### config.mk
export PLATFORM = ihp-sg13g2
export DESIGN_NAME = im_sched_flat
export DESIGN_NICKNAME = d
export VERILOG_FILES = /design/src/rtl/im_sched_if.sv /design/src/rtl/im_sched.sv /design/src/flat_wrapper.sv
export SDC_FILE = /design/constraint.sdc
export NUM_CORES = 1
export LEC_CHECK = 0
export ABC_AREA = 1
export BUFFER_PORTS_ARGS = -buffer_cell sg13g2_buf_1
export CORE_AREA = 18 18 81 84
export CTS_BUF_LIST = sg13g2_buf_16
export CTS_CLUSTER_SIZE = 8
export DETAILED_ROUTE_END_ITERATION = 12
export DIE_AREA = 0 0 99 102
export PLACE_DENSITY = 0.67
export SYNTH_ARGS = -nofsm -noshare
export SYNTH_HDL_FRONTEND = slang
export SYNTH_SLANG_ARGS = --single-unit
export TNS_END_PERCENT = 30
### constraint.sdc
create_clock -name clk -period 1.8 [get_ports clk]
set_input_delay 0.09 -clock clk [delete_from_list [all_inputs] [get_ports clk]]
set_output_delay 0.09 -clock clk [all_outputs]
set_load 0.02 [all_outputs]
### src/rtl/im_sched_if.sv
// Request/connection bundle between the VC side of an input port and the
// IM scheduler. The requester (master) drives requests, directions and the
// per-CM blocked status; the scheduler (slave) returns acks, the crossbar
// configuration and the per-CM free flags.
interface im_sched_if #(
    parameter int VCN = 2,
    parameter int CMN = 2,
    parameter int SN  = 2
);
    logic [VCN-1:0]          vc_req;
    logic [VCN-1:0][SN-1:0]  vc_dir;
    logic [CMN-1:0][SN-1:0]  cm_blk;
    logic [VCN-1:0]          vc_ack;
    logic [CMN-1:0][VCN-1:0] cfg;
    logic [CMN-1:0]          cm_free;

    modport master (
        output vc_req, vc_dir, cm_blk,
        input  vc_ack, cfg, cm_free
    );

    modport slave (
        input  vc_req, vc_dir, cm_blk,
        output vc_ack, cfg, cm_free
    );
endinterface

### src/rtl/im_sched.sv
// IM crossbar scheduler: single-iteration iSLIP-style request/grant/accept
// matching of VCN virtual circuits onto CMN central modules, once per cycle.
// cfg, vc_ack and cm_free are all registered; eligibility is computed from
// the registered state so a CM freed at an edge is only reusable afterwards.
module im_sched #(
    parameter int VCN = 2,
    parameter int CMN = 2,
    parameter int SN  = 2
) (
    input  logic        clk,
    input  logic        rst,
    im_sched_if.slave   bus
);
    localparam int VPW = (VCN > 1) ? $clog2(VCN) : 1;
    localparam int CPW = (CMN > 1) ? $clog2(CMN) : 1;

    logic [VCN-1:0]          vc_req;
    logic [VCN-1:0][SN-1:0]  vc_dir;
    logic [CMN-1:0][SN-1:0]  cm_blk;

    logic [CMN-1:0][VCN-1:0] cfg_q, cfg_d;
    logic [VCN-1:0]          vc_ack_q, vc_ack_d;
    logic [CMN-1:0]          cm_free_q, cm_free_d;
    logic [CMN-1:0][VPW-1:0] g_ptr_q, g_ptr_d;
    logic [VCN-1:0][CPW-1:0] a_ptr_q, a_ptr_d;

    logic [VCN-1:0][CMN-1:0] elig;
    logic [CMN-1:0][VCN-1:0] grant;
    logic [VCN-1:0][CMN-1:0] accept;

    assign vc_req = bus.vc_req;
    assign vc_dir = bus.vc_dir;
    assign cm_blk = bus.cm_blk;

    assign bus.vc_ack  = vc_ack_q;
    assign bus.cfg     = cfg_q;
    assign bus.cm_free = cm_free_q;

    // Circular index base+k modulo n; base and k are both below n.
    function automatic int wrap_add(input int base, input int k, input int n);
        int s;
        s = base + k;
        return (s >= n) ? s - n : s;
    endfunction

    // Eligibility: waiting VC, free CM, and at least one wanted direction unblocked.
    always_comb begin
        // NOTE: every always_comb output gets a full default before any
        // conditional update so no path leaves it holding a value (no latch).
        elig = '0;
        for (int i = 0; i < VCN; i++) begin
            for (int j = 0; j < CMN; j++) begin
                elig[i][j] = vc_req[i] & ~vc_ack_q[i] & cm_free_q[j]
                           & |(vc_dir[i] & ~cm_blk[j]);
            end
        end
    end

    // Grant: each CM picks the first eligible VC at or after its grant pointer.
    always_comb begin : grant_arb
        logic found;
        grant = '0;
        found = 1'b0;
        for (int j = 0; j < CMN; j++) begin
            found = 1'b0;
            for (int k = 0; k < VCN; k++) begin
                for (int i = 0; i < VCN; i++) begin
                    if (!found && elig[i][j] &&
                        i == wrap_add(int'(g_ptr_q[j]), k, VCN)) begin
                        grant[j][i] = 1'b1;
                        found       = 1'b1;
                    end
                end
            end
        end
    end

    // Accept: each granted VC picks the first granting CM at or after its accept pointer.
    always_comb begin : accept_arb
        logic found;
        accept = '0;
        found  = 1'b0;
        for (int i = 0; i < VCN; i++) begin
            found = 1'b0;
            for (int k = 0; k < CMN; k++) begin
                for (int j = 0; j < CMN; j++) begin
                    if (!found && grant[j][i] &&
                        j == wrap_add(int'(a_ptr_q[i]), k, CMN)) begin
                        accept[i][j] = 1'b1;
                        found        = 1'b1;
                    end
                end
            end
        end
    end

    // Next state: apply releases, then new matches and pointer updates; derive ack/free.
    always_comb begin
        cfg_d     = cfg_q;
        g_ptr_d   = g_ptr_q;
        a_ptr_d   = a_ptr_q;
        vc_ack_d  = '0;
        cm_free_d = '0;

        // A connected VC that dropped its request gives up its CM.
        for (int i = 0; i < VCN; i++) begin
            if (vc_ack_q[i] && !vc_req[i]) begin
                for (int j = 0; j < CMN; j++) begin
                    cfg_d[j][i] = 1'b0;
                end
            end
        end

        // Matches only touch free CMs and unconnected VCs, so they never
        // collide with a release in the same cycle.
        for (int i = 0; i < VCN; i++) begin
            for (int j = 0; j < CMN; j++) begin
                if (accept[i][j]) begin
                    cfg_d[j][i] = 1'b1;
                    g_ptr_d[j]  = VPW'(wrap_add(i, 1, VCN));
                    a_ptr_d[i]  = CPW'(wrap_add(j, 1, CMN));
                end
            end
        end

        for (int i = 0; i < VCN; i++) begin
            for (int j = 0; j < CMN; j++) begin
                vc_ack_d[i] = vc_ack_d[i] | cfg_d[j][i];
            end
        end
        for (int j = 0; j < CMN; j++) begin
            cm_free_d[j] = ~|cfg_d[j];
        end
    end

    // State register with synchronous reset.
    always_ff @(posedge clk) begin
        // NOTE: sequential state uses non-blocking assignments so every flop
        // samples the pre-edge values, independent of statement order.
        if (rst) begin
            cfg_q     <= '0;
            vc_ack_q  <= '0;
            cm_free_q <= '1;
            g_ptr_q   <= '0;
            a_ptr_q   <= '0;
        end else begin
            cfg_q     <= cfg_d;
            vc_ack_q  <= vc_ack_d;
            cm_free_q <= cm_free_d;
            g_ptr_q   <= g_ptr_d;
            a_ptr_q   <= a_ptr_d;
        end
    end
endmodule

### src/flat_wrapper.sv
// flat-port wrapper written by rule: the top's interface ports become plain ports
module im_sched_flat 
#(
    parameter int VCN = 2,
    parameter int CMN = 2,
    parameter int SN  = 2
)
  (clk, rst, bus_vc_req, bus_vc_dir, bus_cm_blk, bus_vc_ack, bus_cfg, bus_cm_free);
  im_sched_if #(.VCN(VCN), .CMN(CMN), .SN(SN)) bus_i ();
  input  logic clk;
  input  logic rst;
  input wire logic [$bits(bus_i.vc_req)-1:0] bus_vc_req;
  input wire logic [$bits(bus_i.vc_dir)-1:0] bus_vc_dir;
  input wire logic [$bits(bus_i.cm_blk)-1:0] bus_cm_blk;
  output wire logic [$bits(bus_i.vc_ack)-1:0] bus_vc_ack;
  output wire logic [$bits(bus_i.cfg)-1:0] bus_cfg;
  output wire logic [$bits(bus_i.cm_free)-1:0] bus_cm_free;
  assign bus_i.vc_req = bus_vc_req;
  assign bus_i.vc_dir = bus_vc_dir;
  assign bus_i.cm_blk = bus_cm_blk;
  assign bus_vc_ack = bus_i.vc_ack;
  assign bus_cfg = bus_i.cfg;
  assign bus_cm_free = bus_i.cm_free;
  im_sched #(.VCN(VCN), .CMN(CMN), .SN(SN)) u_core (.clk(clk), .rst(rst), .bus(bus_i));
endmodule
### After elaboration in Yosys (flattened, before gate mapping)

Cells that the tools add are included.

| operators by class | value |
|---|---|
| bitwise operators | 20 |
| $mul | 0 |
| $add $sub $neg | 12 |
| muxes and demuxes | 40 |
| equality and inequality tests | 8 |
| order comparisons | 8 |
| shift-type cells | 0 |
| reductions and logical operators | 63 |
| div/mod/pow operators | 0 |

Operator list:

| cell | number |
|---|---|
| $eq A2 B32 Y1 const A | 8 |
| $logic_not A32 Y1 | 8 |
| $mux W32 | 8 |
| $ge A32 B3 Y1 const B | 4 |
| $sub A32 B3 Y32 const B | 4 |
| $mux W1 | 32 |
| $logic_and A1 B1 Y1 | 30 |
| $reduce_or A2 Y1 | 9 |
| $logic_not A1 Y1 | 16 |
| $sub A1 B2 Y3 const B | 4 |
| $and A1 B1 Y1 | 10 |
| $add A1 B1 Y2 const B | 4 |
| $and A2 B2 Y2 | 4 |
| $ge A1 B2 Y1 const B | 4 |
| $not A2 Y2 | 2 |
| $not A1 Y1 | 2 |
| $or A1 B1 Y1 | 2 |

| word-level totals | value |
|---|---|
| register bits | 12 |
| bits in writable memories | 0 |
| bits in latches | 0 |
| ROM bits | 0 |
| memories | 0 |

### Longest topological paths before layout

Gate-level depths: netlist (run 1).

| logic depth | value |
|---|---|
| word-level depth | 35 |
| mapped depth | 10 |
| gate-level depth less buffers | 10 |

### Worst setup path after synthesis (run 1)

No wires, ideal clock.

| path | value |
|---|---|
| path kind | reg-to-reg |
| start | reg u_core.vc_ack_q[1], in the netlist u_core.bus.vc_ack[1] |
| end | reg u_core.vc_ack_q[1], in the netlist u_core.bus.vc_ack[1] |
| cell stages (with the launch flop) | 10 |
| clock period less this slack | 0.867 ns |
| path buffers | 0 |
| data arrival time | 0.751 ns |
| slack | 0.933 ns |
| data required time | 1.684 ns |
| cell sequence | dfrbpq_1 -> inv_4 -> nand2_2 -> nor2b_2 -> and2_1 -> nor2b_2 -> nand2_2 -> nand2_2 -> nand2_2 -> nand2_2 |

| on the way | value |
|---|---|
| cells in the longest elaborated chain, start to end | 31 |
| elaborated cells on any way between the ends | 52 |
| classes of those cells | mux: 18; bitwise: 7; reduce/logical: 27 |

Ends and longest elaborated chain:

| what | RTL line | RTL |
|---|---|---|
| start: declaration | im_sched.sv:22 | `logic [VCN-1:0] vc_ack_q, vc_ack_d;` |
| start signal: assignment | im_sched.sv:148 | `vc_ack_q <= vc_ack_d;` |
| $not A1 Y1 | im_sched.sv:53 | `elig[i][j] = vc_req[i] & ~vc_ack_q[i] & cm_free_q[j]` |
| $and A1 B1 Y1 (2 in series) | im_sched.sv:53 |  |
| $and A1 B1 Y1 | im_sched.sv:54 | `& \|(vc_dir[i] & ~cm_blk[j]);` |
| $logic_and A1 B1 Y1 (2 in series) | im_sched.sv:68 | `if (!found && elig[i][j] &&` |
| $mux W1 | im_sched.sv:68 |  |
| $logic_not A1 Y1 | im_sched.sv:68 |  |
| $logic_and A1 B1 Y1 (2 in series) | im_sched.sv:68 |  |
| $mux W1 | im_sched.sv:68 |  |
| [... 10 more ...] | -- |  |
| $logic_not A1 Y1 | im_sched.sv:87 | `if (!found && grant[j][i] &&` |
| $logic_and A1 B1 Y1 (2 in series) | im_sched.sv:87 |  |
| $mux W1 | im_sched.sv:87 |  |
| $logic_not A1 Y1 | im_sched.sv:87 |  |
| $logic_and A1 B1 Y1 (2 in series) | im_sched.sv:87 |  |
| $mux W1 | im_sched.sv:87 |  |
| $mux W1 | im_sched.sv:118 | `if (accept[i][j]) begin` |
| $or A1 B1 Y1 * | im_sched.sv:128 | `vc_ack_d[i] = vc_ack_d[i] \| cfg_d[j][i];` |

Every way passes the cells marked *; elsewhere a longest branch is shown, timed or not.
A chain may end at the register's enable or synchronous reset.

### Worst setup path after layout (run 1)

| path | value |
|---|---|
| start | reg u_core.vc_ack_q[0], in the netlist u_core.bus.vc_ack[0] |
| end | reg u_core.vc_ack_q[0], in the netlist u_core.bus.vc_ack[0] |

| on the way | value |
|---|---|
| cells in the longest elaborated chain, start to end | 30 |
| elaborated cells on any way between the ends | 48 |
| classes of those cells | mux: 16; bitwise: 7; reduce/logical: 25 |

Ends and longest elaborated chain:

| what | RTL line |
|---|---|
| $not A1 Y1 | im_sched.sv:53 |
| $and A1 B1 Y1 (2 in series) | im_sched.sv:53 |
| $and A1 B1 Y1 | im_sched.sv:54 |
| $logic_and A1 B1 Y1 | im_sched.sv:68 |
| $mux W1 | im_sched.sv:68 |
| $logic_not A1 Y1 | im_sched.sv:68 |
| $logic_and A1 B1 Y1 (2 in series) | im_sched.sv:68 |
| $mux W1 | im_sched.sv:68 |
| [... 10 more ...] | -- |
| $logic_not A1 Y1 | im_sched.sv:87 |
| $logic_and A1 B1 Y1 (2 in series) | im_sched.sv:87 |
| $mux W1 | im_sched.sv:87 |
| $logic_not A1 Y1 | im_sched.sv:87 |
| $logic_and A1 B1 Y1 (2 in series) | im_sched.sv:87 |
| $mux W1 | im_sched.sv:87 |
| $mux W1 | im_sched.sv:118 |
| $or A1 B1 Y1 * | im_sched.sv:128 |

Marks and branches as above.

==> results.md, run 1 <==
- Endpoint arrival time on the critical path: about 0.94 ns
- Sum of negative setup slack: 0 ns
- Required time worst endpoint: 1.80 ns
- Count of placed standard cells in the final layout, fillers left out: 138
- Total clock buffers created by CTS: 3
- Share of the clock period used by the worst path: between 50 and 60%
- Overflow left after global routing: 0
- Ports: 20
- Multi-input gate area: around 640 um2
- Final std cell area, no fill: between 1500 and 2000 um2
- Sequential-to-total area share from yosys stat: around 43%
- Initial DRC Count: 76
- Worst Hold Slack: 0.166 ns
- Number of max-slew violations in the final report: 0
- TritonCTS clock tree: built
- Final antenna-violating net count: 0
- Buffer count from post-CTS setup fixing: 0
- Shortest period the worst path allows: 0.943 ns
- Deepest level of the CTS H-tree: 1
- Maximum ir drop on the vdd rail: around 2.5 mV
- Global-route wire length before repair: between 4 and 5 mm
- Crit Path Class: flop to flop
- Clock latency at the later pin of the worst-skew pair: 0.12 ns
- Total placed cells including tap cells: 135
- Count of nets after finishing: 152
- Hold violation count in the final report: 0
- Yosys warning count: 1
- Top Family by Delay on Critical Path: simple AND/OR/NAND/NOR gates
- Library cell contributing the largest single delay on the critical path: sg13g2_dfrbpq_1
- Via count of the first global-routing pass: approximately 740
- Max Fclk: 1060 MHz
- Sinks on the clock net: 12
- Post-synth cell types: 15
- Proportion of layout cells with a drive suffix above 1: 22.5%
- Register bit total from synthesis: 12
- Setup Skew: approximately 0.00046 ns
- Class of the tightest hold or removal check: input port to flop
- Vias after detailed routing: between 600 and 700
- Routability-driven placement congestion ratio: 0.436
- Final HPWL from detailed placement: ~2.2 mm
- Element type at the critical path end: flop
- Root buf cell: sg13g2_buf_16
- Top cell types by occurrence after synthesis: sg13g2_nand2_1 (19), sg13g2_nand2_2 (17), sg13g2_inv_1 (16)
- Die footprint: about 10000 um2
- Post-synth top area cell: sg13g2_dfrbpq_1
- Synthesized instance count: about 100
- Most used DFF post-synth: sg13g2_dfrbpq_1
- Total power per unit cell area: slightly above 500 nW/um2
- Die Span Y: slightly above 100 um
- Number of diodes: 0
- Average size of a mapped cell: 13.2 um2
- Most common cell in the synthesized netlist: sg13g2_nand2_1
- Vias per cell: ~4.9
- Synth top area share: 42.8%
- Register area: 588 um2
- Core box area: 4010 um2
- Final setup viols: 0
- Status: complete, no violations
- Buf+Inv Stages, Crit Path: 2
- Number of buffers added to fix hold violations after cts: 0
- Worst-Margin Slew: 0.174 ns
- Horiz. Die Dim: approximately 99 um
- Largest fanout on the critical path: 4
- Post-cts sizing count: 0
- Deepest clock path buffer count: 2
- Placement-stage cell area: 1600 um2
- Total of buffers placed on input and output ports: 19
- Worst path max stage delay: 0.20 ns
- Pin count of the biggest net entering global routing: 8
- Worst relative slew slack: 93.1%
- Sum of routed wire length over all layers: 2.59 mm
- Drt pass-1 iters: 4
- DRC errors left: 0
- Initial antenna violation count: 0
- Clock-pin slew on the worst setup and hold paths: 0.02 ns
- Pins over their fanout limit: 0
- Well tap count: 0
- RSZ-0062 raised after global routing: no
- Wire per inst: 18.8 um
- Cell chain of the critical path: inv_4, nand2_2, nor2b_2, nand2_2, inv_1, nand3_1, nand2_1, nand2_1, nand2_1, nand2_2
- Global-route usage over all layers: 3.95%
- Max-capacitance violation count: 0
- Worst setup SP type: flop
- Static power due to leakage: 0.148 uW
- Leading cell types by total area after synthesis: sg13g2_dfrbpq_1 (43%), sg13g2_nand2_2 (13%), sg13g2_nand2_1 (10%), sg13g2_nand3_1 (6.6%), sg13g2_inv_1 (6.3%)
- Syn Std Cell Area: 1370 um2
- Fill cell count: 269
- Cell Rows: 17
- Initial standard-cell utilization of the core: 34.3%
- Area growth from synthesis to final layout: 26.3%
-- final timing paths --
| check | from | endpoint | slack (ns) | depth (start not counted) |
|---|---|---|---|---|
| worst max-delay path | u_core.bus.vc_ack[0] | u_core.bus.vc_ack[0] | 0.86 | 10 |
| worst min-delay path | rst | u_core.bus.cfg[1] | 0.17 | 4 |
| worst max register to register | u_core.bus.vc_ack[0] | u_core.bus.vc_ack[0] | 0.86 | 10 |
| worst min register to register | u_core.a_ptr_q[1] | u_core.a_ptr_q[1] | 0.31 | 2 |
-- cells in the final DEF, fill, tap and decap left out --
cell and count:
sg13g2_buf_1 20, sg13g2_nand2_1 19, sg13g2_nand2_2 17, sg13g2_inv_1 16
sg13g2_dfrbpq_1 12, sg13g2_tiehi 12, sg13g2_nand3_1 10, sg13g2_a21oi_1 9
sg13g2_inv_2 4, sg13g2_o21ai_1 4, sg13g2_nor2b_2 3, sg13g2_and2_1 3
sg13g2_buf_16 3, sg13g2_inv_4 2, sg13g2_nor2b_1 2, sg13g2_a21oi_2 1
sg13g2_nor2_2 1
-- logic make-up after synthesis --
kind of cell / after synthesis / share of synthesized area [%]
buffers and inverters: 22 / 10.0
AND/OR/NAND/NOR: 55 / 37.0
other: 1 / 0.528
flip-flops: 12 / 42.8
AO/OA/AOI/OAI: 14 / 9.64
-- area by class of cell --
type	count	share of cell area, %
tie cells	12	5.02
repair buffers	20	8.37
flip-flops and latches	12	33.9
multi-input cells	69	36.9
inverters	22	7.95
clock buffers	3	7.85
-- tightest hold or removal path, delay by kind of cell --
| kind | cells | cell delay, ns |
|---|---|---|
| AND/OR/NAND/NOR | 1 | 0.04 |
| buffers and inverters | 3 | 0.13 |
-- power breakdown --
part	internal (uW)	switching (uW)	total, uW
logic	54.8	90.3	145
registers	402	14.3	417
clock network	242	76.1	319
total	699	181	880
-- state kept, by name, summed over array words and instances, names as in the netlist --
register and flops:
u_core.a_ptr_q 2, u_core.bus.vc_ack 2, u_core.g_ptr_q 2, u_core.bus.cfg 4, u_core.bus.cm_free 2
-- layer usage --
layer,wire [um],track usage [%]
Metal3,898,4.65
Metal4,70,0
Metal2,1620,11.9
Metal5,0,0
-- metrics by stage --
step / power (uW) / util [%] / worst slack [ns]
6_report: 880 / 43.3 / 0.857
5_1_grt: 918 / 43.3 / 0.773
4_1_cts: 888 / 43.3 / 0.855
3_5_place_dp: 564 / 39.9 / 0.863
3_3_place_gp: 560 / 39.9 / 0.885
2_1_floorplan: 522 / - / 0.933
Note: power is estimated with default switching activity, not from simulation.
==> inputs of run 2 (changes only) <==
- clock period: 1.8 -> 1 ns (I/O delays scaled with it)
==> run 2 against run 1 <==
  * Design area increased by 1.3%
  * Non-clock buffer count increased by 1
  * First-iteration DRC count decreased by 45%
  * Power increased by 81%
  * Fmax increased by 0.33%
  * Combinational power increased by 82%
  * Flip-flop and latch count unchanged
  * Via count increased by 1.0%
  * Die area unchanged
  * Global-route usage about the same
==> results.md, run 2 (same netlist as run 1, synthesis figures left out) <==
- Status: complete, no violations
- Post-Place Setup Slack: 0.0608 ns
- Number of cells on the worst hold path: 3
- Setup slack of the critical path after layout: around 0.060 ns
- Drt pass-1 iters: 4
- Cell Rows: 17
- Setup Skew: between 0.0002 and 0.0003 ns
- Maximum ir drop on the vdd rail: 6.56 mV
- WHS Endpoint: u_core.bus.cm_free[0]
- Static power due to leakage: between 0.1 and 0.15 uW
- Number of diodes: 0
- Overflow left after global routing: 0
- Routability-driven placement congestion ratio: ~0.44
- Overall power consumption: 1600 uW
- Final antenna-violating net count: 0
- Pins over their fanout limit: 0
- Max-capacitance violation count: 0
- Initial antenna violation count: 0
- Proportion of layout cells with a drive suffix above 1: 25.9%
- Sinks on the clock net: 12
- TritonCTS clock tree: built
- Sum of routed wire length over all layers: 2.56 mm
- Worst relative slew slack: 93.2%
- Initial DRC Count: 42
- Horiz. Die Dim: between 90 and 100 um
- Worst-Margin Slew: 0.171 ns
- Post-route core utilization: 43.8%
- Required time worst endpoint: 1.00 ns
- Share of the clock period used by the worst path: between 90% and 100%
- Crit Path Class: flop to flop
- Final setup viols: 0
- Well tap count: 0
- FF-to-FF End: u_core.bus.cm_free[0]
- Area growth from synthesis to final layout: 27.9%
- Ports: 20
- Max Fclk: 1060 MHz
- Worst reg2reg path depth: 9
- Deepest clock path buffer count: 2
- Global-route usage over all layers: approximately 3.9%
- Most frequent cells in the layout: sg13g2_buf_1 (21), sg13g2_nand2_2 (20), sg13g2_inv_1 (16), sg13g2_nand2_1 (16), sg13g2_tiehi (12)
- Total clock buffers created by CTS: 3
- Clock latency at the later pin of the worst-skew pair: 0.12 ns
- Final std cell area, no fill: between 1500 and 2000 um2
- Vias per cell: 4.94
- Worst setup slack for register-to-register paths: 0.06 ns
- Pin count of the biggest net entering global routing: 7
- Clock-pin slew on the worst setup and hold paths: roughly 0.02 ns
- Count of nets after finishing: 153
- Worst Hold Slack: 0.148 ns
- RSZ-0062 raised after global routing: yes
- Die footprint: around 10000 um2
- Flip-flop count of the largest register, all copies and words added: 4
- Class of the tightest hold or removal check: input port to flop
- Largest fanout on the critical path: 4
- Element type at the critical path end: flop
- Leading cell type in the layout, fill and taps excluded: sg13g2_buf_1
- Vias after detailed routing: 686
- Via count of the first global-routing pass: between 600 and 700
- Hold violation count in the final report: 0
- Number of max-slew violations in the final report: 0
- Total power per unit cell area: roughly 900 nW/um2
- Initial standard-cell utilization of the core: 34.3%
- Root buf cell: sg13g2_buf_16
- Shortest period the worst path allows: 0.940 ns
- Worst setup SP type: flop
- Core box area: 4010 um2
- Hold_sp: rst
- R2r startpoint: u_core.bus.vc_ack[1]
- Total of buffers placed on input and output ports: 19
- Fill cell count: 267
- Deepest level of the CTS H-tree: 1
- Final HPWL from detailed placement: 2.15 mm
- DRC errors left: 0
- Placement-stage cell area: roughly 1600 um2
- Die Span Y: between 100 and 150 um
- Endpoint arrival time on the critical path: 0.94 ns
- Global-route wire length before repair: 4.22 mm
- Wire per inst: 18.4 um
## run 2: worst max-delay path, cell delays in order (launching register included)
cell and delay (ns):
sg13g2_dfrbpq_2 0.19, sg13g2_inv_4 0.03, sg13g2_nand2_2 0.06, sg13g2_nor2b_2 0.06
sg13g2_and2_1 0.11, sg13g2_nand3_1 0.12, sg13g2_buf_1 0.10, sg13g2_a21oi_1 0.06
sg13g2_nand2_1 0.05, sg13g2_nand2_1 0.03
## run 2: where the power goes
group | switching (uW) | internal [uW] | total (uW)
combinational | 164 | 99.9 | 264
clock | 143 | 436 | 579
sequential | 25.3 | 727 | 753
total | 333 | 1260 | 1600
## run 2: what timing repair did
action | 4_1_cts | 5_1_grt
hold buffers | 0 | 0
setup buffers | 0 | 1
resized for setup | 0 | 5
setup endpoints to repair | 0 | 9
## run 2: through the flow
step,cells,setup TNS [ns]
final,139,0
after CTS,138,0
after detailed placement,135,0
after floorplan,115,0
after global placement,135,0
after global routing,139,-0.0254
## run 2: final cells by class
cell class              instances  area, um2  area share [%]
multi-input cells              69        651            37.1
flip-flops and latches         12        591            33.7
repair buffers                 21        152            8.68
inverters                      22        138            7.85
clock buffers                   3        136            7.75
tie cells                      12       87.1            4.96
## run 2: how the worst max path moves through the flow
stage,start,end,slack (ns),cells past startpoint
2_1_floorplan,u_core.bus.vc_ack[1],u_core.bus.vc_ack[1],0.13,9
3_3_place_gp,u_core.bus.vc_ack[1],u_core.bus.vc_ack[1],0.08,9
3_5_place_dp,u_core.bus.vc_ack[1],u_core.g_ptr_q[0],0.06,8
4_1_cts,u_core.bus.vc_ack[0],u_core.bus.vc_ack[0],0.04,10
5_1_grt,u_core.bus.vc_ack[1],u_core.bus.cm_free[0],-0.02,9
6_report,u_core.bus.vc_ack[1],u_core.bus.cm_free[0],0.06,9
## run 2: layer usage
layer	global-route usage, %	up-vias	wire (um)
Metal5	0	-	0
Metal4	0	0	64
Metal3	5.02	14	925
Metal2	11.3	285	1570
Metal1	-	387	-
==> inputs of run 3 (changes only) <==
- CORE_AREA: 18 18 81 84 -> default
- CORE_UTILIZATION: default -> 23
- DIE_AREA: 0 0 99 102 -> default
- PLACE_DENSITY: 0.67 -> 0.51
==> run 3 against run 2 <==
  * Sequential share of layout area shrank 0.10 points
  * Combinational power grew 2%
  * Register-to-register slack gained 0.02 ns
  * Clock skew grew 0.00088 ns
  * Worst setup slack gained 0.019 ns
  * Highest routed layer unchanged
==> results.md, run 3 (same netlist as run 1, synthesis figures left out) <==
- Count of nets after finishing: around 150
- Global-route usage over all layers: 3.03%
- Maximum ir drop on the vdd rail: 16.1 mV
- Worst-Margin Slew: 0.141 ns
- FF-to-FF End: u_core.bus.vc_ack[0]
- Cell Rows: 20
- Total of buffers placed on input and output ports: 19
- Endpoint arrival time on the critical path: 0.93 ns
- Drt pass-1 iters: 4
- Routability-driven placement congestion ratio: between 0.4 and 0.5
- Final antenna-violating net count: 0
- Sum of negative setup slack: 0 ns
- Initial antenna violation count: 0
- Worst path max stage delay: roughly 0.19 ns
- Die footprint: approximately 13000 um2
- RSZ-0062 raised after global routing: yes
- Top Family by Delay on Critical Path: simple AND/OR/NAND/NOR gates
- Max Fclk: 1090 MHz
- DRC errors left: 0
- Internal power: 1270 uW
- Horiz. Die Dim: 112 um
- TritonCTS clock tree: built
- R2r startpoint: u_core.bus.vc_ack[0]
- Number of max-slew violations in the final report: 0
- Ports: 20
- Logic pwr share: 16.8%
- Number of diodes: 0
- Cell chain of the critical path: inv_4, nand2_2, nor2b_2, nand2_2, inv_1, nand3_1, nand2_2, nand2_1, nand2_2, nand2_2
- WHS Endpoint: u_core.bus.cm_free[0]
- Overflow left after global routing: 0
- Proportion of power drawn by flip-flops and latches: 47.3%
- Share of the clock period used by the worst path: a little over 90%
- Core box area: roughly 5800 um2
- Clock latency at the later pin of the worst-skew pair: about 0.12 ns
- Element type at the critical path end: flop
- Buf+Inv Stages, Crit Path: 2
- Area growth from synthesis to final layout: 28.3%
- Sum of routed wire length over all layers: 2.58 mm
- Sinks on the clock net: 12
- Root buf cell: sg13g2_buf_16
- Deepest clock path buffer count: 2
- Final setup viols: 0
- Status: complete, no violations
- Vias after detailed routing: between 600 and 700
- Largest fanout on the critical path: 4
- Initial DRC Count: 45
- Library cell contributing the largest single delay on the critical path: sg13g2_dfrbpq_1
- Most frequent cells in the layout: sg13g2_buf_1 (22), sg13g2_nand2_2 (19), sg13g2_nand2_1 (17), sg13g2_inv_1 (15), sg13g2_tiehi (12)
- Vias per cell: 4.95
- Worst relative slew slack: 94.4%
- Worst Hold Slack: approximately 0.15 ns
- Setup Skew: ~0.0012 ns
- Well tap count: 0
- Via count of the first global-routing pass: 704
- Initial standard-cell utilization of the core: 23.7%
- Pins over their fanout limit: 0
- Crit Path Class: flop to flop
- Number of cells on the worst hold path: 3
- Die Span Y: 112 um
- Clock-pin slew on the worst setup and hold paths: roughly 0.020 ns
- Class of the tightest hold or removal check: input port to flop
- Static power due to leakage: 0.256 uW
- Global-route wire length before repair: 3.98 mm
- Total clock buffers created by CTS: 3
- Pin count of the biggest net entering global routing: 7
- Switching Share: around a fifth
- Required time worst endpoint: 1.00 ns
- Hold violation count in the final report: 0
- Hold_sp: rst
- Worst setup SP type: flop
- Total power per unit cell area: 905 nW/um2
- Wire per inst: approximately 18 um
- Final HPWL from detailed placement: ~2.2 mm
- Deepest level of the CTS H-tree: 1
- Shortest period the worst path allows: 0.921 ns
- Worst reg2reg path depth: 10
- Leading cell type in the layout, fill and taps excluded: sg13g2_buf_1
- Max-capacitance violation count: 0
- Power spent charging and discharging nets: 327 uW
- Library cell appearing most often on the critical path: sg13g2_nand2_2
- Proportion of layout cells with a drive suffix above 1: around 26%
- Share of power burned in the clock network: 35.9%
- Worst setup slack for register-to-register paths: 0.08 ns
- Flip-flop count of the largest register, all copies and words added: 4
==> run 3: changes by cell type in the layout (fill, tap and decap cells not counted), sizes merged <==
cell / previous run / this run
buf: 24 / 25
==> run 3: worst register-to-register path, stage by stage (launching register included) <==
cell	delay [ns]
sg13g2_dfrbpq_1	0.19
sg13g2_inv_4	0.04
sg13g2_nand2_2	0.06
sg13g2_nor2b_2	0.08
sg13g2_nand2_2	0.07
sg13g2_inv_1	0.04
sg13g2_nand3_1	0.11
sg13g2_nand2_2	0.06
sg13g2_nand2_1	0.06
sg13g2_nand2_2	0.05
sg13g2_nand2_2	0.05
==> run 3: cell type report <==
class                      count  area [um2]
clock buffer                   3         136
fill                         427        4040
inverter                      22         140
multi-input combinational     69         648
sequential                    12         591
tie                           12        87.1
timing repair buffer          22         160
==> run 3: timing repair <==
item | CTS | global route
hold buffers | 0 | 0
setup buffers | 0 | 2
setup endpoints to repair | 0 | 4
resized for setup | 0 | 5
==> run 3: power by group through the flow <==
stage	Sequential [uW]	Combinational, uW	Clock, uW
2_1_floorplan	775	163	0
3_3_place_gp	755	261	0
3_5_place_dp	756	261	0
4_1_cts	752	262	583
5_1_grt	758	299	603
6_report	754	268	572
==> run 3: worst max-delay path by stage <==
stage,start,to,cells past startpoint
global route,u_core.bus.vc_ack[1],u_core.bus.vc_ack[0],9
CTS,u_core.bus.cm_free[1],u_core.bus.vc_ack[0],7
detailed placement,u_core.bus.cm_free[1],u_core.bus.vc_ack[0],7
floorplan,u_core.bus.vc_ack[1],u_core.bus.vc_ack[1],9
finish,u_core.bus.vc_ack[0],u_core.bus.vc_ack[0],10
global placement,u_core.bus.cm_free[1],u_core.bus.vc_ack[0],7
==> run 3: layer usage <==
metal	share of wire [%]	routed length [um]	global-route usage [%]	vias to the layer above
Metal4	2.2	57	0	0
Metal3	50	1290	5.00	16
Metal5	0	0	0	-
Metal2	48	1240	7.40	289
Metal1	-	-	-	388
==> run 3: metrics by stage <==
step | area [um2] | power, uW | cells | worst slack, ns | utilization [%]
finish | 1760 | 1590 | 140 | 0.0793 | 30.3
global route | 1760 | 1660 | 140 | -0.0333 | 30.3
global placement | 1600 | 1020 | 135 | 0.0529 | 27.5
CTS | 1730 | 1600 | 138 | 0.0583 | 29.9
detailed placement | 1600 | 1020 | 135 | 0.0699 | 27.5
floorplan | 1450 | 939 | 115 | 0.133 | -
